`config.mk`:
```
export PLATFORM = asap7
export DESIGN_NAME = bus_uart_io_flat
export DESIGN_NICKNAME = d
export VERILOG_FILES = /design/src/rtl/bus_pkg.sv /design/src/rtl/bus_uart_io_if.sv /design/src/rtl/bus_uart_io_sync_fifo.sv /design/src/rtl/bus_uart_io.sv /design/src/flat_wrapper.sv
export SDC_FILE = /design/constraint.sdc
export NUM_CORES = 1
export LEC_CHECK = 0
export BUFFER_PORTS_ARGS = -buffer_cell BUFx2_ASAP7_75t_R
export CAP_MARGIN = 0
export CELL_PAD_IN_SITES_DETAIL_PLACEMENT = 1
export CELL_PAD_IN_SITES_GLOBAL_PLACEMENT = 1
export CORE_MARGIN = 2
export CORE_UTILIZATION = 53
export CORNER = BC
export DETAILED_ROUTE_END_ITERATION = 7
export GPL_TIMING_DRIVEN = 1
export PLACE_DENSITY = 0.86
export SYNTH_ARGS = -nofsm -noshare
export SYNTH_HDL_FRONTEND = slang
export SYNTH_HIERARCHICAL = 1
export SYNTH_MINIMUM_KEEP_SIZE = 0
export SYNTH_SLANG_ARGS = --single-unit
```
`constraint.sdc`:
```
# times in ps, capacitances in fF
create_clock -name clk -period 715 [get_ports clk]
set_clock_uncertainty 10 [all_clocks]
set_input_delay 143 -clock clk [delete_from_list [all_inputs] [get_ports clk]]
set_output_delay 143 -clock clk [all_outputs]
set_load 1 [all_outputs]
```
`src/rtl/bus_pkg.sv`:
```
// Shared definitions for the CPU toggle-handshake I/O bus: command encoding
// and the status register layout used by I/O slaves.
package bus_pkg;

    typedef enum logic [1:0] {
        READ    = 2'b00,
        WRITE   = 2'b01,
        READ_B  = 2'b10,
        WRITE_B = 2'b11
    } bus_cmd_t;

    localparam int ST_EMPTY     = 0;
    localparam int ST_FULL      = 1;
    localparam int ST_BUSY      = 2;
    localparam int ST_COUNT_LSB = 8;

    function automatic logic [15:0] pack_status(input logic [7:0] count,
                                                input logic       busy,
                                                input logic       full,
                                                input logic       empty);
        logic [15:0] s;
        s = '0;
        s[ST_COUNT_LSB +: 8] = count;
        s[ST_BUSY]           = busy;
        s[ST_FULL]           = full;
        s[ST_EMPTY]          = empty;
        return s;
    endfunction

endpackage

```
`src/rtl/bus_uart_io_if.sv`:
```
// Toggle-handshake I/O bus bundle; the CPU side is the master, peripherals
// such as bus_uart_io are slaves.
interface bus_uart_io_if;
    import bus_pkg::*;

    logic [15:0] addr;
    bus_cmd_t    cmd;
    logic        run;
    logic [15:0] wr_data;
    logic [15:0] rd_data;
    logic        done;

    modport master (output addr, output cmd, output run, output wr_data,
                    input rd_data, input done);
    modport slave  (input addr, input cmd, input run, input wr_data,
                    output rd_data, output done);
endinterface

```
`src/rtl/bus_uart_io_sync_fifo.sv`:
```
// Synchronous FIFO with extra-MSB pointers so full and empty stay distinct
// on wrap; a push while full is taken when a pop happens in the same cycle.
module sync_fifo #(
    parameter int WIDTH = 8,
    parameter int DEPTH = 16
) (
    input  logic                   clk,
    input  logic                   reset,
    input  logic                   push,
    input  logic                   pop,
    input  logic [WIDTH-1:0]       wr_data,
    output logic [WIDTH-1:0]       rd_data,
    output logic                   full,
    output logic                   empty,
    output logic [$clog2(DEPTH):0] count
);
    localparam int AW = $clog2(DEPTH);

    logic [WIDTH-1:0] mem_q [DEPTH];
    logic [AW:0]      wr_ptr_q, wr_ptr_d;
    logic [AW:0]      rd_ptr_q, rd_ptr_d;
    logic             do_push;
    logic             do_pop;

    always_comb begin
        do_push  = push && (!full || pop);
        do_pop   = pop && !empty;
        wr_ptr_d = do_push ? wr_ptr_q + (AW+1)'(1) : wr_ptr_q;
        rd_ptr_d = do_pop  ? rd_ptr_q + (AW+1)'(1) : rd_ptr_q;
    end

    always_ff @(posedge clk) begin
        if (reset) begin
            wr_ptr_q <= '0;
            rd_ptr_q <= '0;
        end else begin
            wr_ptr_q <= wr_ptr_d;
            rd_ptr_q <= rd_ptr_d;
        end
    end

    always_ff @(posedge clk) begin
        if (do_push) begin
            mem_q[wr_ptr_q[AW-1:0]] <= wr_data;
        end
    end

    assign count   = wr_ptr_q - rd_ptr_q;
    assign empty   = (wr_ptr_q == rd_ptr_q);
    assign full    = (wr_ptr_q[AW] != rd_ptr_q[AW]) &&
                     (wr_ptr_q[AW-1:0] == rd_ptr_q[AW-1:0]);
    assign rd_data = mem_q[rd_ptr_q[AW-1:0]];

endmodule

```
`src/rtl/bus_uart_io.sv`:
```
// Buffered UART transmitter on the toggle-handshake I/O bus: DATA pushes into
// a TX FIFO, STATUS reports fill level. Define BUS_UART_IO_PARITY_EN for 8E1.
module bus_uart_io
    import bus_pkg::*;
#(
    parameter int          CLK_FREQ   = 27000000,
    parameter int          BAUD       = 115200,
    parameter int          FIFO_DEPTH = 16,
    parameter logic [15:0] BASE_ADDR  = 16'h0000
) (
    input  logic           clk,
    input  logic           reset,
    bus_uart_io_if.slave   bus,
    output logic           uart_txp,
    output logic           tx_idle
);
    localparam int             DIV       = CLK_FREQ / BAUD;
    localparam int             CNT_W     = $clog2(DIV);
    localparam logic [CNT_W-1:0] CNT_MAX = CNT_W'(DIV - 1);
    localparam int             CW        = $clog2(FIFO_DEPTH) + 1;
    localparam logic [15:0]    STAT_ADDR = BASE_ADDR + 16'd2;

    typedef enum logic [2:0] {
        IDLE,
        START,
        DATA,
`ifdef BUS_UART_IO_PARITY_EN
        PAR,
`endif
        STOP
    } tx_state_t;

    tx_state_t         state_q;
    logic [CNT_W-1:0]  cnt_q;
    logic [7:0]        shift_q;
    logic [2:0]        idx_q;
    logic              uart_txp_q;
`ifdef BUS_UART_IO_PARITY_EN
    logic              par_q;
`endif

    logic              done_q, done_d;
    logic [15:0]       rd_data_q, rd_data_d;

    logic              fifo_push, fifo_pop, fifo_full, fifo_empty;
    logic [7:0]        fifo_rdata;
    logic [CW-1:0]     fifo_count;
    logic              baud_tick, tx_busy;
    logic [15:0]       status;
    logic              pending, is_write, is_data, is_status, stall, accept;
    logic              unused_wr_hi;

    sync_fifo #(.WIDTH(8), .DEPTH(FIFO_DEPTH)) u_fifo (
        .clk     (clk),
        .reset   (reset),
        .push    (fifo_push),
        .pop     (fifo_pop),
        .wr_data (bus.wr_data[7:0]),
        .rd_data (fifo_rdata),
        .full    (fifo_full),
        .empty   (fifo_empty),
        .count   (fifo_count)
    );

    assign baud_tick    = (cnt_q == '0);
    assign tx_busy      = (state_q != IDLE);
    assign fifo_pop     = !fifo_empty && ((state_q == IDLE) || (state_q == STOP && baud_tick));
    assign status       = pack_status(8'(fifo_count), tx_busy, fifo_full, fifo_empty);
    assign unused_wr_hi = ^bus.wr_data[15:8];

    // A full FIFO only stalls a DATA write if the shifter is not freeing a slot this cycle.
    always_comb begin
        pending   = (bus.run != done_q);
        is_write  = (bus.cmd == WRITE) || (bus.cmd == WRITE_B);
        is_data   = (bus.addr[15:1] == BASE_ADDR[15:1]);
        is_status = (bus.addr[15:1] == STAT_ADDR[15:1]);
        stall     = is_write && is_data && fifo_full && !fifo_pop;
        accept    = pending && !stall;
        fifo_push = accept && is_write && is_data;
        done_d    = done_q ^ accept;
        rd_data_d = rd_data_q;
        if (accept && !is_write) begin
            rd_data_d = 16'h0000;
            if (is_status) begin
                if (bus.cmd == READ_B) begin
                    rd_data_d = bus.addr[0] ? {8'h00, status[15:8]} : {8'h00, status[7:0]};
                end else begin
                    rd_data_d = status;
                end
            end
        end
    end

    always_ff @(posedge clk) begin
        if (reset) begin
            done_q    <= 1'b0;
            rd_data_q <= 16'h0000;
        end else begin
            done_q    <= done_d;
            rd_data_q <= rd_data_d;
        end
    end

    // Any FIFO pop starts a new frame, which lets STOP chain into START with no idle bit.
    always_ff @(posedge clk) begin
        if (reset) begin
            state_q    <= IDLE;
            cnt_q      <= CNT_MAX;
            shift_q    <= 8'h00;
            idx_q      <= 3'd0;
            uart_txp_q <= 1'b1;
`ifdef BUS_UART_IO_PARITY_EN
            par_q      <= 1'b0;
`endif
        end else begin
            cnt_q <= (state_q == IDLE || baud_tick) ? CNT_MAX : cnt_q - CNT_W'(1);
            unique case (state_q)
                IDLE: uart_txp_q <= 1'b1;
                START: if (baud_tick) begin
                    state_q    <= DATA;
                    uart_txp_q <= shift_q[0];
                    shift_q    <= shift_q >> 1;
                end
                DATA: if (baud_tick) begin
                    idx_q <= idx_q + 3'd1;
                    if (idx_q == 3'd7) begin
`ifdef BUS_UART_IO_PARITY_EN
                        state_q    <= PAR;
                        uart_txp_q <= par_q;
`else
                        state_q    <= STOP;
                        uart_txp_q <= 1'b1;
`endif
                    end else begin
                        uart_txp_q <= shift_q[0];
                        shift_q    <= shift_q >> 1;
                    end
                end
`ifdef BUS_UART_IO_PARITY_EN
                PAR: if (baud_tick) begin
                    state_q    <= STOP;
                    uart_txp_q <= 1'b1;
                end
`endif
                STOP: if (baud_tick) begin
                    state_q    <= IDLE;
                    uart_txp_q <= 1'b1;
                end
                default: state_q <= IDLE;
            endcase
            if (fifo_pop) begin
                state_q    <= START;
                shift_q    <= fifo_rdata;
                cnt_q      <= CNT_MAX;
                uart_txp_q <= 1'b0;
`ifdef BUS_UART_IO_PARITY_EN
                par_q      <= ^fifo_rdata;
`endif
            end
        end
    end

    assign uart_txp    = uart_txp_q;
    assign tx_idle     = fifo_empty && !tx_busy;
    assign bus.done    = done_q;
    assign bus.rd_data = rd_data_q;

endmodule

```
`src/flat_wrapper.sv`:
```
// flat-port wrapper written by rule: the top's interface ports become plain ports
module bus_uart_io_flat import bus_pkg::*;
#(
    parameter int          CLK_FREQ   = 27000000,
    parameter int          BAUD       = 115200,
    parameter int          FIFO_DEPTH = 16,
    parameter logic [15:0] BASE_ADDR  = 16'h0000
)
  (clk, reset, uart_txp, tx_idle, bus_addr, bus_cmd, bus_run, bus_wr_data, bus_rd_data, bus_done);
  bus_uart_io_if bus_i ();
  input  logic clk;
  input  logic reset;
  output logic uart_txp;
  output logic tx_idle;
  input wire logic [$bits(bus_i.addr)-1:0] bus_addr;
  input wire logic [$bits(bus_i.cmd)-1:0] bus_cmd;
  input wire logic [$bits(bus_i.run)-1:0] bus_run;
  input wire logic [$bits(bus_i.wr_data)-1:0] bus_wr_data;
  output wire logic [$bits(bus_i.rd_data)-1:0] bus_rd_data;
  output wire logic [$bits(bus_i.done)-1:0] bus_done;
  assign bus_i.addr = bus_addr;
  assign bus_i.cmd = bus_cmd;
  assign bus_i.run = bus_run;
  assign bus_i.wr_data = bus_wr_data;
  assign bus_rd_data = bus_i.rd_data;
  assign bus_done = bus_i.done;
  bus_uart_io #(.CLK_FREQ(CLK_FREQ), .BAUD(BAUD), .FIFO_DEPTH(FIFO_DEPTH), .BASE_ADDR(BASE_ADDR)) u_core (.clk(clk), .reset(reset), .bus(bus_i), .uart_txp(uart_txp), .tx_idle(tx_idle));
endmodule
```
## Word level (Yosys, flattened, before mapping)

Memory sizes are Yosys's and may differ from the RTL's. A register that Yosys moved wholly into a read port is not among the register bits.
Cells that the tools add are included.

- Input bits: 37
- Memory bits (writable): 128
- Output and inout port bits: 19
- Flip-flop bits (word level): 50
- Memories kept: 1

- Bitwise gates (word level): 2
- $add $sub $neg: 5
- Reduce and logical (&&, ||, !) cells: 36
- Equality and inequality tests: 22
- Mux-type cells: 24

Memory list:

| memory | depth | width | rd ports | clocked after Yosys merged registers in | wr ports | RTL line | RTL |
|---|---|---|---|---|---|---|---|
| u_core.u_fifo.mem_q | 16 | 8 | 1 | 1 | 1 | bus_uart_io_sync_fifo.sv:19 | `logic [WIDTH-1:0] mem_q [DEPTH];` |

Operators by type and width:

| kind | count |
|---|---|
| $mux 16 | 2 |
| $mux 8 | 4 |
| $pmux 8 s2 | 1 |
| $eq 15x1->1 const B | 1 |
| $logic_not 15->1 | 1 |
| $logic_and 1x1->1 | 13 |
| $mux 3 | 4 |
| $ne 3x1->1 const B | 4 |
| $pmux 3 s4 | 1 |
| $add 5x1->5 const B | 2 |
| $ne 2x1->1 const B | 5 |
| $reduce_and 5->1 | 2 |
| $logic_not 8->1 | 1 |
| $mux 1 | 8 |
| $mux 4 | 2 |
| $reduce_and 4->1 | 2 |
| $sub 8x1->8 const B | 1 |
| $eq 3x2->1 const B | 2 |
| $logic_not 1->1 | 6 |
| $reduce_bool 3->1 | 2 |
| $eq 5x5->1 | 1 |
| $mux 5 | 1 |
| $reduce_bool 5->1 | 1 |
| $sub 5x5->5 | 1 |
| 16 further kinds | 21 |

## Longest topological paths before layout

Gate-level depths: netlist of the first run.

- Word-level depth: 13
- Mapped depth: 15

## Modules after synthesis

The synthesis of the first run kept the hierarchy.

Modules (own cells, without submodules):

| module | instances | cells an instance | area each (um^2) |
|---|---|---|---|
| sync_fifo | 1 | 791 | 100.442 |
| bus_uart_io | 1 | 209 | 25.894 |

## Worst setup path before layout of the first run

No wires, ideal clock.

- Path type: input to register
- Start point: input bus_addr[6]
- End point: memory u_core.u_fifo.mem_q[4][5]
- Cell stages on the path: 12
- Library setup time: 15.1 ps
- Required time: 689.9 ps
- Slack: 292.8 ps
- Buffers on the path: 3
- Arrival time: 397.2 ps
- Cells stage by stage: OR4x1 > OR2x2 > OR5x1 > AOI211x1 > INVx1 > BUFx2 > OR4x1 > AO21x1 > BUFx2 > BUFx2 > NAND2x1 > OA21x2

- Word-level cells in the longest chain between the ends: 11

Ends and longest elaborated chain:

| element | RTL line | RTL |
|---|---|---|
| start, declared | flat_wrapper.sv:15 | `input wire logic [$bits(bus_i.addr)-1:0] bus_addr;` |
| $logic_not 15->1 * | bus_uart_io.sv:75 | `is_data = (bus.addr[15:1] == BASE_ADDR[15:1]);` |
| $logic_and 1x1->1 (3 in series) | bus_uart_io.sv:77 | `stall = is_write && is_data && fifo_full && !fifo_pop;` |
| $logic_not 1->1 | bus_uart_io.sv:78 | `accept = pending && !stall;` |
| $logic_and 1x1->1 | bus_uart_io.sv:78 |  |
| $logic_and 1x1->1 | bus_uart_io.sv:79 | `fifo_push = accept && is_write && is_data;` |
| $logic_and 1x1->1 * | bus_uart_io.sv:79 |  |
| net u_core.fifo_push | bus_uart_io.sv:45 | `logic fifo_push, fifo_pop, fifo_full, fifo_empty;` |
| $logic_and 1x1->1 * | bus_uart_io_sync_fifo.sv:26 | `do_push = push && (!full \|\| pop);` |
| $mux 1 * | bus_uart_io_sync_fifo.sv:43 | `if (do_push) begin` |
| $mux 1 (implied by the code) * | bus_uart_io_sync_fifo.sv:44 | `mem_q[wr_ptr_q[AW-1:0]] <= wr_data;` |
| end, declared | bus_uart_io_sync_fifo.sv:19 |  |

Mark *: on every way through the listed nets, which the timed path passes. The rest lies on a longest branch.

## Worst setup path after layout of the first run

- Start point: register u_core.u_fifo.wr_ptr_q[3]
- End point: memory u_core.u_fifo.mem_q[3][6]

- Word-level cells in the longest chain between the ends: 12
- Elaborated cells on any way between the ends: 17
- Those cells by class: eq/ne (2); mux (2); reduce/logical (13)

Ends and longest elaborated chain:

| element | RTL line | RTL |
|---|---|---|
| start, declared | bus_uart_io_sync_fifo.sv:20 | `logic [AW:0] wr_ptr_q, wr_ptr_d;` |
| start signal, assigned | bus_uart_io_sync_fifo.sv:37 | `wr_ptr_q <= wr_ptr_d;` |
| $eq 5x5->1 * | bus_uart_io_sync_fifo.sv:49 | `assign empty = (wr_ptr_q == rd_ptr_q);` |
| net u_core.fifo_empty | bus_uart_io.sv:45 |  |
| $logic_not 1->1 * | bus_uart_io.sv:67 | `assign fifo_pop = !fifo_empty && ((state_q == IDLE) \|\| (state_q == STOP && baud_tick));` |
| $logic_and 1x1->1 * | bus_uart_io.sv:67 |  |
| $logic_not 1->1 | bus_uart_io.sv:77 |  |
| $logic_and 1x1->1 | bus_uart_io.sv:77 |  |
| $logic_not 1->1 | bus_uart_io.sv:78 |  |
| $logic_and 1x1->1 | bus_uart_io.sv:78 |  |
| $logic_and 1x1->1 (2 in series) | bus_uart_io.sv:79 |  |
| $logic_and 1x1->1 * | bus_uart_io_sync_fifo.sv:26 |  |
| $mux 1 * | bus_uart_io_sync_fifo.sv:43 |  |
| $mux 1 (implied by the code) * | bus_uart_io_sync_fifo.sv:44 |  |

Marked as above.

==> flow_summary.json, run 1 <==
{
  "synth_compound_area_share_pct": 22.4,
  "pwr-share-seq_pct": 46.2,
  "setup_tns_ps": 0,
  "post_cts_resized": 0,
  "drc": 0,
  "clockBufferDepth": 2,
  "yosysWarningCount": 34,
  "clockPowerShare_pct": 51.9,
  "postSynthAreaPerCell_um2": 0.126,
  "drtPass1Iterations": 4,
  "diodes": 0,
  "synth_comb_area_leader": "simple AND/OR/NAND/NOR gates",
  "via_per_inst": 7.59,
  "p_leak_nw": 95.5,
  "critPathLaunchType": "flip-flop",
  "cp_max_fo": 22,
  "ys_ff_latch": 175,
  "cts_sinks": 175,
  "grt_max_degree": 71,
  "cts_inserted_buffers": 17,
  "synth_xor_area_share_pct": 2.80,
  "rows": 56,
  "maxCapViolCount": 0,
  "clkTransAtPathRegs_ps": 13,
  "switching_share_pct": 20.1,
  "period_minus_slack_ps": 477,
  "p_sw_mw": 0.160,
  "required_ps": 758,
  "die_area_um2": 378,
  "hpwlAfterDp_um": 1670,
  "nNetsFinal": 1021,
  "crit_type": "reg2reg",
  "grt_overflow": 0,
  "synthArstFlopShare_pct": 0,
  "die_w_um": 19.4,
  "final_cell_mix": "NAND2x1 (182), DFFHQNx1 (173), OA21x2 (124)",
  "drv_slew": 0,
  "hold_class": "reg2reg",
  "die_h_um": 19.4,
  "area_growth_pct": 5.79,
  "htreeDepth": 4,
  "port_buffers": 41,
  "cts_tree": "done",
  "placedInstanceArea_um2": 126,
  "fin_area_um2": 134,
  "drtIter0Drc": 244,
  "yosys.area_share.simple_pct": 24.8,
  "post-cts-setup-buffer-count": 0,
  "grt_setup_unrepaired": "false",
  "status": "completed",
  "synth_adder_area_share_pct": 0.531,
  "tightest_slew_ps": 182,
  "routedWlPerCell_um": 2.28,
  "relSlewSlack_pct": 43.0,
  "cts-root-buf": "BUFx4",
  "setup_viol": 0,
  "fillers": 1627,
  "vdd_ir_drop_max_v": 0.00248,
  "postRouteAntennaNets": 0,
  "num_io_pins": 56,
  "power.internal_mw": 0.636,
  "synthCells": 1000,
  "yosysSeqAreaShare_pct": 40.4,
  "grt_usage_pct": 7.91,
  "final_common_cell": "NAND2x1",
  "power_density_nw_per_um2": 5960,
  "drt_wl_total_um": 2530,
  "layout_worst_path_cycle_share_pct": 66.8,
  "netlist-cell-type-count": 37,
  "dr_total_vias": 8406,
  "hold_viol_final": 0,
  "synthFlopType": "DFFHQNx1",
  "endpoint_kind": "flip-flop",
  "gp_congestion": 0.547,
  "grt_pass1_vias": 7839,
  "grt_pass1_wl_um": 3960,
  "max_freq_ghz": 2.09,
  "combPwrFrac_pct": 1.9,
  "cp.arrival_ps": 521,
  "hold_buffers": 0,
  "fp.coreArea_um2": 232,
  "clock_latency_ps": 63,
  "drive_above_1_share_pct": 32.3,
  "start_util_pct": 54.5,
  "synth.cell_area_um2": 126
}
layer usage:
metal	track usage, %	share of wire, %	wire length, um	vias up
M1	-	-	-	3313
M2	18.9	43	1080	4736
M3	16.1	50	1250	332
M4	1.71	6.3	158	25
M5	1.57	1.5	38	0
M6	0	0	0	0
M7	0	0	0	-
kinds of logic after synthesis:
logic type,after synthesis
simple gates,343
compound gates,264
flops,175
xor+xnor,22
buf+inv,191
fa+ha+maj,4
other cells,1
layout make-up:
| class | instances | area (um^2) | area share [%] |
|---|---|---|---|
| flip-flops and latches | 175 | 51.1 | 38.2 |
| inverters | 106 | 4.67 | 3.49 |
| clock inverters | 4 | 0.831 | 0.622 |
| well taps | 112 | 3.27 | 2.44 |
| tie cells | 6 | 0.262 | 0.196 |
| multi-input cells | 633 | 63.9 | 47.8 |
| clock buffers | 28 | 6.52 | 4.88 |
| repair buffers | 43 | 3.16 | 2.37 |
flip-flops by register name (all words and copies together), names as in the netlist, named ones only:
signal,flops
u_core/shift_q,8
u_core/cnt_q,8
u_core/u_fifo/rd_ptr_q,5
u_core/u_fifo/mem_q,128
u_core/uart_txp,1
u_core/state_q,2
u_core/u_fifo/wr_ptr_q,5
u_core/bus.done,1
u_core/idx_q,3
u_core/bus.rd_data,10
worst paths after layout:
path	slack (ps)	to	start	cells past startpoint
setup / recovery	238	u_core/u_fifo/mem_q[3][6]	u_core/u_fifo/wr_ptr_q[3]	10
hold / removal	35	u_core/u_fifo/mem_q[9][6]	u_core/u_fifo/mem_q[9][6]	2
setup reg to reg	238	u_core/u_fifo/mem_q[3][6]	u_core/u_fifo/wr_ptr_q[3]	10
hold reg to reg	35	u_core/u_fifo/mem_q[9][6]	u_core/u_fifo/mem_q[9][6]	2
synth_stat cells, types with 2 or more instances:
cell type / number / area [um^2]
AND3x1: 50 / 4.37
FAx1: 2 / 0.408
OA33x2: 8 / 1.17
OR4x1: 19 / 1.94
MAJx2: 2 / 0.262
AO21x1: 44 / 3.85
BUFx3: 15 / 1.31
OR3x1: 24 / 2.10
AOI21x1: 10 / 1.17
NOR3x1: 4 / 0.642
AOI211x1: 3 / 0.525
XNOR2x2: 14 / 2.25
AO32x1: 2 / 0.233
OR5x1: 10 / 1.17
AND2x2: 12 / 1.05
BUFx6f: 4 / 0.583
OAI21x1: 2 / 0.233
XOR2x2: 7 / 1.12
NAND2x1: 182 / 15.9
DFFHQNx1: 175 / 51.0
NAND2x2: 2 / 0.292
OA211x2: 65 / 7.58
AND4x1: 9 / 0.919
BUFx2: 66 / 4.81
OA21x2: 124 / 12.7
INVx1: 105 / 4.59
AOI22x1: 5 / 0.729
OR2x2: 5 / 0.437
NOR2x1: 22 / 1.92
worst max-delay path, cell delays in order (launching register included):
cell and delay (ps):
DFFHQNx1 86, XOR2x2 35, OR5x1 41, INVx1 25, OR3x1 17, OA22x2 22
INVx3 22, INVx1 54, AOI21x1 65, NAND2x1 54, AO21x1 21
power by group through the flow:
stage	clock [mW]	sequential, mW	combinational, mW
3_3_place_gp	0	0.381	0.0150
3_5_place_dp	0	0.381	0.0151
4_1_cts	0.415	0.368	0.0152
5_1_grt	0.425	0.368	0.0160
6_report	0.413	0.368	0.0152
2_1_floorplan	0	0.381	0.00975
per-stage QoR:
step                      hold slack (ps)  worst slack, ps  instances  total power [mW]  util, %
final                                35.3              238       1107             0.797     57.6
after global routing                 36.0              226       1107             0.809     57.6
after CTS                            35.1              249       1107             0.799     57.6
after detailed placement             34.7              247       1075             0.396     54.5
after global placement               34.5              251       1075             0.396     54.5
after floorplan                      33.6              293       1005             0.391        -
No activity file was read; power rests on OpenSTA's default activity.
==> run 2: changes to the inputs <==
--- a/config.mk
+++ b/config.mk
@@ -5,16 +5,17 @@
 export SDC_FILE = /design/constraint.sdc
 export NUM_CORES = 1
 export LEC_CHECK = 0
+export ABC_AREA = 1
 export BUFFER_PORTS_ARGS = -buffer_cell BUFx2_ASAP7_75t_R
 export CAP_MARGIN = 0
 export CELL_PAD_IN_SITES_DETAIL_PLACEMENT = 1
 export CELL_PAD_IN_SITES_GLOBAL_PLACEMENT = 1
 export CORE_MARGIN = 2
-export CORE_UTILIZATION = 53
+export CORE_UTILIZATION = 50
 export CORNER = BC
 export DETAILED_ROUTE_END_ITERATION = 7
 export GPL_TIMING_DRIVEN = 1
-export PLACE_DENSITY = 0.86
+export PLACE_DENSITY = 0.81
 export SYNTH_ARGS = -nofsm -noshare
 export SYNTH_HDL_FRONTEND = slang
 export SYNTH_HIERARCHICAL = 1
==> constraint.sdc (replaced) <==
# times in ps, capacitances in fF
create_clock -name clk -period 480 [get_ports clk]
set_clock_uncertainty 10 [all_clocks]
set_input_delay 96 -clock clk [delete_from_list [all_inputs] [get_ports clk]]
set_output_delay 96 -clock clk [all_outputs]
set_load 1 [all_outputs]
==> run 2 against run 1 <==
Effect of this change: register-to-register slack got worse by 160 ps; routed wire length rose by 27%; first-iteration DRC count is 17% lower; power up 43%; cell count increased by 22%; worst hold slack worse by 9.5 ps; via count increased by 17%; largest power group is now registers; setup slack worse by 160 ps; clock power increased by 30%; largest cell class unchanged; critical path type unchanged; clock-buffer cell count decreased by 3.
==> flow_summary.json, run 2 <==
{
  "status": "completed",
  "drtIter0Drc": 203,
  "clkTransAtPathRegs_ps": 14,
  "tightest_slew_ps": 190,
  "grt_setup_unrepaired": "false",
  "power_density_nw_per_um2": 7150,
  "rows": 64,
  "clock_latency_ps": 65,
  "netlist-cell-type-count": 34,
  "fillers": 2104,
  "seqCellArea_um2": 51.0,
  "final_common_cell": "DFFHQNx1",
  "wl_m4_um": 210,
  "post_cts_resized": 0,
  "synthArstFlopShare_pct": 0,
  "postRouteAntennaNets": 0,
  "synth_area_leaders": "DFFHQNx1 (33%), NAND3x1 (11%), OAI21x1 (8.8%), AO21x1 (7.7%), NAND2x1 (7.3%)",
  "grt_usage_pct": 8.46,
  "grt_pass1_vias": 9422,
  "required_ps": 524,
  "max_freq_ghz": 2.47,
  "maxCapViolCount": 0,
  "start_util_pct": 51.2,
  "cts-root-buf": "BUFx4",
  "synth.cell_area_um2": 155,
  "hpwlAfterDp_um": 2170,
  "grt_overflow": 0,
  "largest_reg_flops": 128,
  "postSynthAreaPerCell_um2": 0.127,
  "hold_class": "reg2reg",
  "synthFlopType": "DFFHQNx1",
  "critPathLaunchType": "flip-flop",
  "diodes": 0,
  "setup_tns_ps": 0,
  "yosysWarningCount": 34,
  "die_area_um2": 467,
  "relSlewSlack_pct": 40.5,
  "drv_slew": 0,
  "wl_m2_um": 1310,
  "grt_max_degree": 72,
  "wl_m3_um": 1650,
  "htreeDepth": 4,
  "synth_top_area_share_pct": 32.9,
  "routedWlPerCell_um": 2.39,
  "fp.coreArea_um2": 303,
  "p_leak_nw": 104,
  "num_io_pins": 56,
  "drc": 0,
  "via_per_inst": 7.32,
  "final_cell_mix": "DFFHQNx1 (174), INVx1 (166), AO21x1 (136)",
  "hold_viol_final": 0,
  "dr_total_vias": 9854,
  "port_buffers": 41,
  "ys_ff_latch": 175,
  "cp.arrival_ps": 449,
  "gp_congestion": 0.549,
  "multi_input_area_um2": 86.3,
  "die_w_um": 21.6,
  "drt_wl_total_um": 3220,
  "layout_worst_path_cycle_share_pct": 84.5,
  "setup_viol": 0,
  "post-synth-top-count-cell": "DFFHQNx1",
  "drtPass1Iterations": 4,
  "cp_max_fo": 19,
  "cts_sinks": 175,
  "worst-r2r-setup-slack_ps": 75,
  "period_minus_slack_ps": 405,
  "hold_buffers": 0,
  "area_growth_pct": 2.60,
  "die_h_um": 21.6,
  "post-cts-setup-buffer-count": 0,
  "yosys.area.top_type": "DFFHQNx1",
  "netlist_top_cells_count": "DFFHQNx1 (175), INVx1 (166), AO21x1 (136), NAND2x1 (130), OAI21x1 (117)",
  "clockBufferDepth": 2,
  "hold_slack_ps": 25.8,
  "nNetsFinal": 1245,
  "cts_inserted_buffers": 17,
  "vdd_ir_drop_max_v": 0.00267,
  "synthCells": 1225,
  "endpoint_kind": "flip-flop",
  "grt_pass1_wl_um": 4990,
  "crit_type": "reg2reg",
  "cts_tree": "done",
  "drive_above_1_share_pct": 14.4,
  "yosysSeqAreaShare_pct": 32.9
}
==> run 2: changes by cell type after synthesis, moves of 13 or more <==
cell / previous run / this run
OAI21x1: 2 / 117
NAND3x1: 0 / 108
OA21x2: 124 / 24
AO21x1: 44 / 136
OA211x2: 65 / 1
INVx1: 105 / 166
AOI21x1: 10 / 62
NAND2x1: 182 / 130
NOR2x1: 22 / 71
OR3x1: 24 / 0
OR4x1: 19 / 0
NAND2x2: 2 / 15
==> run 2: logic make-up (layout without fill, tap and decap cells) <==
logic type / count (synthesis) / after routing / synth area share, %
compound gates: 358 / 358 / 24.5
xor+xnor: 17 / 17 / 1.78
fa+ha+maj: 2 / 2 / 0.263
buf+inv: 269 / 258 / 11.5
flops: 175 / 175 / 32.9
other cells: 1 / 6 / 0.0282
simple gates: 403 / 403 / 29.1
==> run 2: critical path, stage by stage (launching register included) <==
cell      delay, ps
DFFHQNx1         71
XNOR2x2          38
NAND2x2          15
NOR2x2           14
AND2x2           21
INVx1             9
AND2x4           16
OAI21x1          16
AOI21x1          15
AND3x1           27
AND3x1           25
AND2x2           17
OAI21x1          51
AND2x2           37
NOR2x1            8
==> run 2: per-layer routing <==
metal | share of wire (%) | vias to the layer above | GRT usage, %
M5 | 1.8 | 0 | 1.37
M6 | 0 | 0 | 0
M4 | 6.5 | 60 | 2.11
M1 | - | 3909 | -
M3 | 51 | 335 | 18.1
M2 | 41 | 5550 | 19.1
M7 | 0 | - | 0
==> run 2: path summary, 6_finish.rpt <==
path / startpoint / to / cells after the start
setup reg to reg: u_core/u_fifo/wr_ptr_q[3] / u_core/u_fifo/wr_ptr_q[4] / 14
setup / recovery: u_core/u_fifo/wr_ptr_q[3] / u_core/u_fifo/wr_ptr_q[4] / 14
hold / removal: u_core/u_fifo/mem_q[15][3] / u_core/u_fifo/mem_q[15][3] / 1
hold reg to reg: u_core/u_fifo/mem_q[15][3] / u_core/u_fifo/mem_q[15][3] / 1
==> run 2: where the power goes <==
| part | switching (mW) | internal, mW |
|---|---|---|
| sequential | 0.00181 | 0.551 |
| combinational | 0.0345 | 0.0128 |
| clock | 0.227 | 0.311 |
==> run 2: final cells by class <==
cell class	count	share of cell area, %
multi-input cells	780	54.2
flip-flops and latches	175	32.1
inverters	171	4.77
clock buffers	25	3.25
repair buffers	55	2.76
well taps	128	2.34
clock inverters	7	0.440
tie cells	6	0.165
==> run 2: through the flow <==
stage	total power [mW]	std cells	utilization [%]	setup WS (ps)	instance area, um^2
3_5_place_dp	0.619	1315	50.5	71.1	153
3_3_place_gp	0.619	1315	50.5	75.3	153
2_1_floorplan	0.611	1230	-	110	155
4_1_cts	1.14	1347	52.5	72.1	159
6_report	1.14	1347	52.5	74.6	159
5_1_grt	1.16	1347	52.5	57.9	159
==> run 3: changes to the inputs <==
--- a/config.mk
+++ b/config.mk
@@ -11,11 +11,11 @@
 export CELL_PAD_IN_SITES_DETAIL_PLACEMENT = 1
 export CELL_PAD_IN_SITES_GLOBAL_PLACEMENT = 1
 export CORE_MARGIN = 2
-export CORE_UTILIZATION = 50
+export CORE_UTILIZATION = 45
 export CORNER = BC
 export DETAILED_ROUTE_END_ITERATION = 7
 export GPL_TIMING_DRIVEN = 1
-export PLACE_DENSITY = 0.81
+export PLACE_DENSITY = 0.77
 export SYNTH_ARGS = -nofsm -noshare
 export SYNTH_HDL_FRONTEND = slang
 export SYNTH_HIERARCHICAL = 1
==> constraint.sdc (replaced) <==
# times in ps, capacitances in fF
create_clock -name clk -period 330 [get_ports clk]
set_clock_uncertainty 10 [all_clocks]
set_input_delay 66 -clock clk [delete_from_list [all_inputs] [get_ports clk]]
set_output_delay 66 -clock clk [all_outputs]
set_load 1 [all_outputs]
==> run 3 against run 2 <==
Effect of this change: fmax rose by 26%; worst hold slack got worse by 6.4 ps; combinational power rose by 50%; flip-flop and latch count did not move; sequential share of layout area fell by 1.6 points; sequential power rose by 45%; critical path depth did not move; global-route usage fell by 0.73 points; die area rose by 9.0%; cell count rose by 4.3%; register-to-register slack got worse by 67 ps; critical path type unchanged; largest power group is now the clock network.
==> flow_summary.json, run 3 (synthesized netlist as in run 2, its figures left out) <==
{
  "status": "completed",
  "max_freq_ghz": 3.10,
  "grt_pass1_vias": 9635,
  "diodes": 0,
  "cp_max_fo": 16,
  "cts_sinks": 175,
  "layout_setup_ws_ps": 7.93,
  "fillers": 2227,
  "finalNonFillerCells": 1405,
  "cts-root-buf": "BUFx4",
  "required_ps": 374,
  "final_common_cell": "DFFHQNx1",
  "maxCapViolCount": 0,
  "placedInstanceArea_um2": 158,
  "grt_usage_pct": 7.73,
  "largest_reg_flops": 128,
  "dp.cells": 1360,
  "critPathLaunchType": "flip-flop",
  "period_minus_slack_ps": 322,
  "wl_m4_um": 170,
  "crit_family": "simple AND/OR/NAND/NOR gates",
  "drive_above_1_share_pct": 18.8,
  "grt_max_degree": 72,
  "p_leak_nw": 113,
  "htreeDepth": 4,
  "setup_viol": 0,
  "start_util_pct": 45.8,
  "clockBufferDepth": 2,
  "max_stage_delay_ps": 43,
  "num_io_pins": 56,
  "drtPass1Iterations": 4,
  "hold_class": "in2reg",
  "tightest_slew_ps": 118,
  "dr_total_vias": 10200,
  "layout_worst_path_cycle_share_pct": 97.6,
  "drtIter0Drc": 207,
  "gp_congestion": 0.564,
  "die_h_um": 22.6,
  "wl_m2_um": 1340,
  "via_per_inst": 7.23,
  "path_buf_inv": 3,
  "drv_slew": 0,
  "worst-r2r-setup-slack_ps": 8,
  "crit_type": "reg2reg",
  "drt_wl_total_um": 3290,
  "routedWlPerCell_um": 2.34,
  "rows": 68,
  "relSlewSlack_pct": 63.0,
  "drc": 0,
  "grt_overflow": 0,
  "port_buffers": 41,
  "postRouteAntennaNets": 0,
  "vdd_ir_drop_max_v": 0.00451,
  "endpoint_kind": "flip-flop",
  "grt_pass1_wl_um": 5050,
  "clock_latency_ps": 65,
  "cts_tree": "done",
  "hpwlAfterDp_um": 2260,
  "wl_m3_um": 1710,
  "fin_area_um2": 167,
  "hold_viol_final": 0,
  "power_density_nw_per_um2": 10300,
  "fin_util_pct": 49.4,
  "fp.coreArea_um2": 339,
  "cp.arrival_ps": 366,
  "final_cell_mix": "DFFHQNx1 (173), INVx1 (165), AO21x1 (136)",
  "clkTransAtPathRegs_ps": 14,
  "place_ws_ps": 3.99,
  "grt_setup_unrepaired": "true",
  "cp_cell_sequence": "XNOR2x2 -> NAND2x2 -> NOR2x2 -> AND2x4 -> INVx2 -> AND2x4 -> OAI21x1 -> AOI21x1 -> AND3x4 -> INVx1 -> AOI21x1 -> BUFx3 -> NAND3x1 -> NAND2x2",
  "die_w_um": 22.6,
  "die_area_um2": 509,
  "area_growth_pct": 7.90,
  "crit_slowest_cell": "DFFHQNx1",
  "nNetsFinal": 1295,
  "cts_inserted_buffers": 17
}
-- run 3: layout make-up --
cell class                      instances  area, um^2  area share (%)
Tap cell                              136        3.97            2.37
Clock inverter                         10        2.43            1.45
Clock buffer                           22        5.15            3.07
Multi-Input combinational cell        780        87.1            52.0
Tie cell                                6       0.262           0.157
Sequential cell                       175        51.1            30.5
Timing Repair Buffer                  105        9.83            5.87
Inverter                              171        7.61            4.55
-- run 3: repair_timing --
item                       in CTS  in global routing
hold buffers                    0                  0
resized for setup               0                 13
setup buffers                   0                 11
setup endpoints to repair       0                 90
-- run 3: where the power goes --
| part | switching (mW) | internal (mW) | leakage, nW |
|---|---|---|---|
| Clock | 0.366 | 0.476 | 6.01 |
| Combinational | 0.0517 | 0.0192 | 79.9 |
| Sequential | 0.00264 | 0.801 | 27.4 |
-- run 3: per-stage QoR --
stage	total power, mW	TNS [ps]	hold slack, ps
after floorplan	0.891	-291	24.1
after global placement	0.902	0	25.1
after detailed placement	0.903	0	25.2
after CTS	1.72	0	16.3
after global routing	1.75	-1.57	16.0
final	1.72	0	19.4
-- run 3: final timing paths --
check | start | to | cells past startpoint
worst min register to register | u_core/u_fifo/mem_q[12][1] | u_core/u_fifo/mem_q[12][1] | 1
worst max register to register | u_core/u_fifo/rd_ptr_q[3] | u_core/u_fifo/mem_q[11][6] | 14
worst max-delay path | u_core/u_fifo/rd_ptr_q[3] | u_core/u_fifo/mem_q[11][6] | 14
worst min-delay path | bus_run | u_core/bus.done | 3
-- run 3: worst register-to-register path, stage by stage (launching register included) --
cell	delay, ps
DFFHQNx1	43
XNOR2x2	32
NAND2x2	15
NOR2x2	13
AND2x4	18
INVx2	7
AND2x4	15
OAI21x1	12
AOI21x1	17
AND3x4	25
INVx1	8
AOI21x1	21
BUFx3	38
NAND3x1	28
NAND2x2	10
-- run 3: routing by layer --
| metal | track usage [%] | share of wire [%] | up-vias |
|---|---|---|---|
| M5 | 1.38 | 1.9 | 0 |
| M2 | 17.5 | 41 | 5756 |
| M3 | 16.5 | 52 | 335 |
| M6 | 0 | 0 | 0 |
| M7 | 0 | 0 | - |
| M4 | 1.77 | 5.2 | 53 |
| M1 | - | - | 4008 |
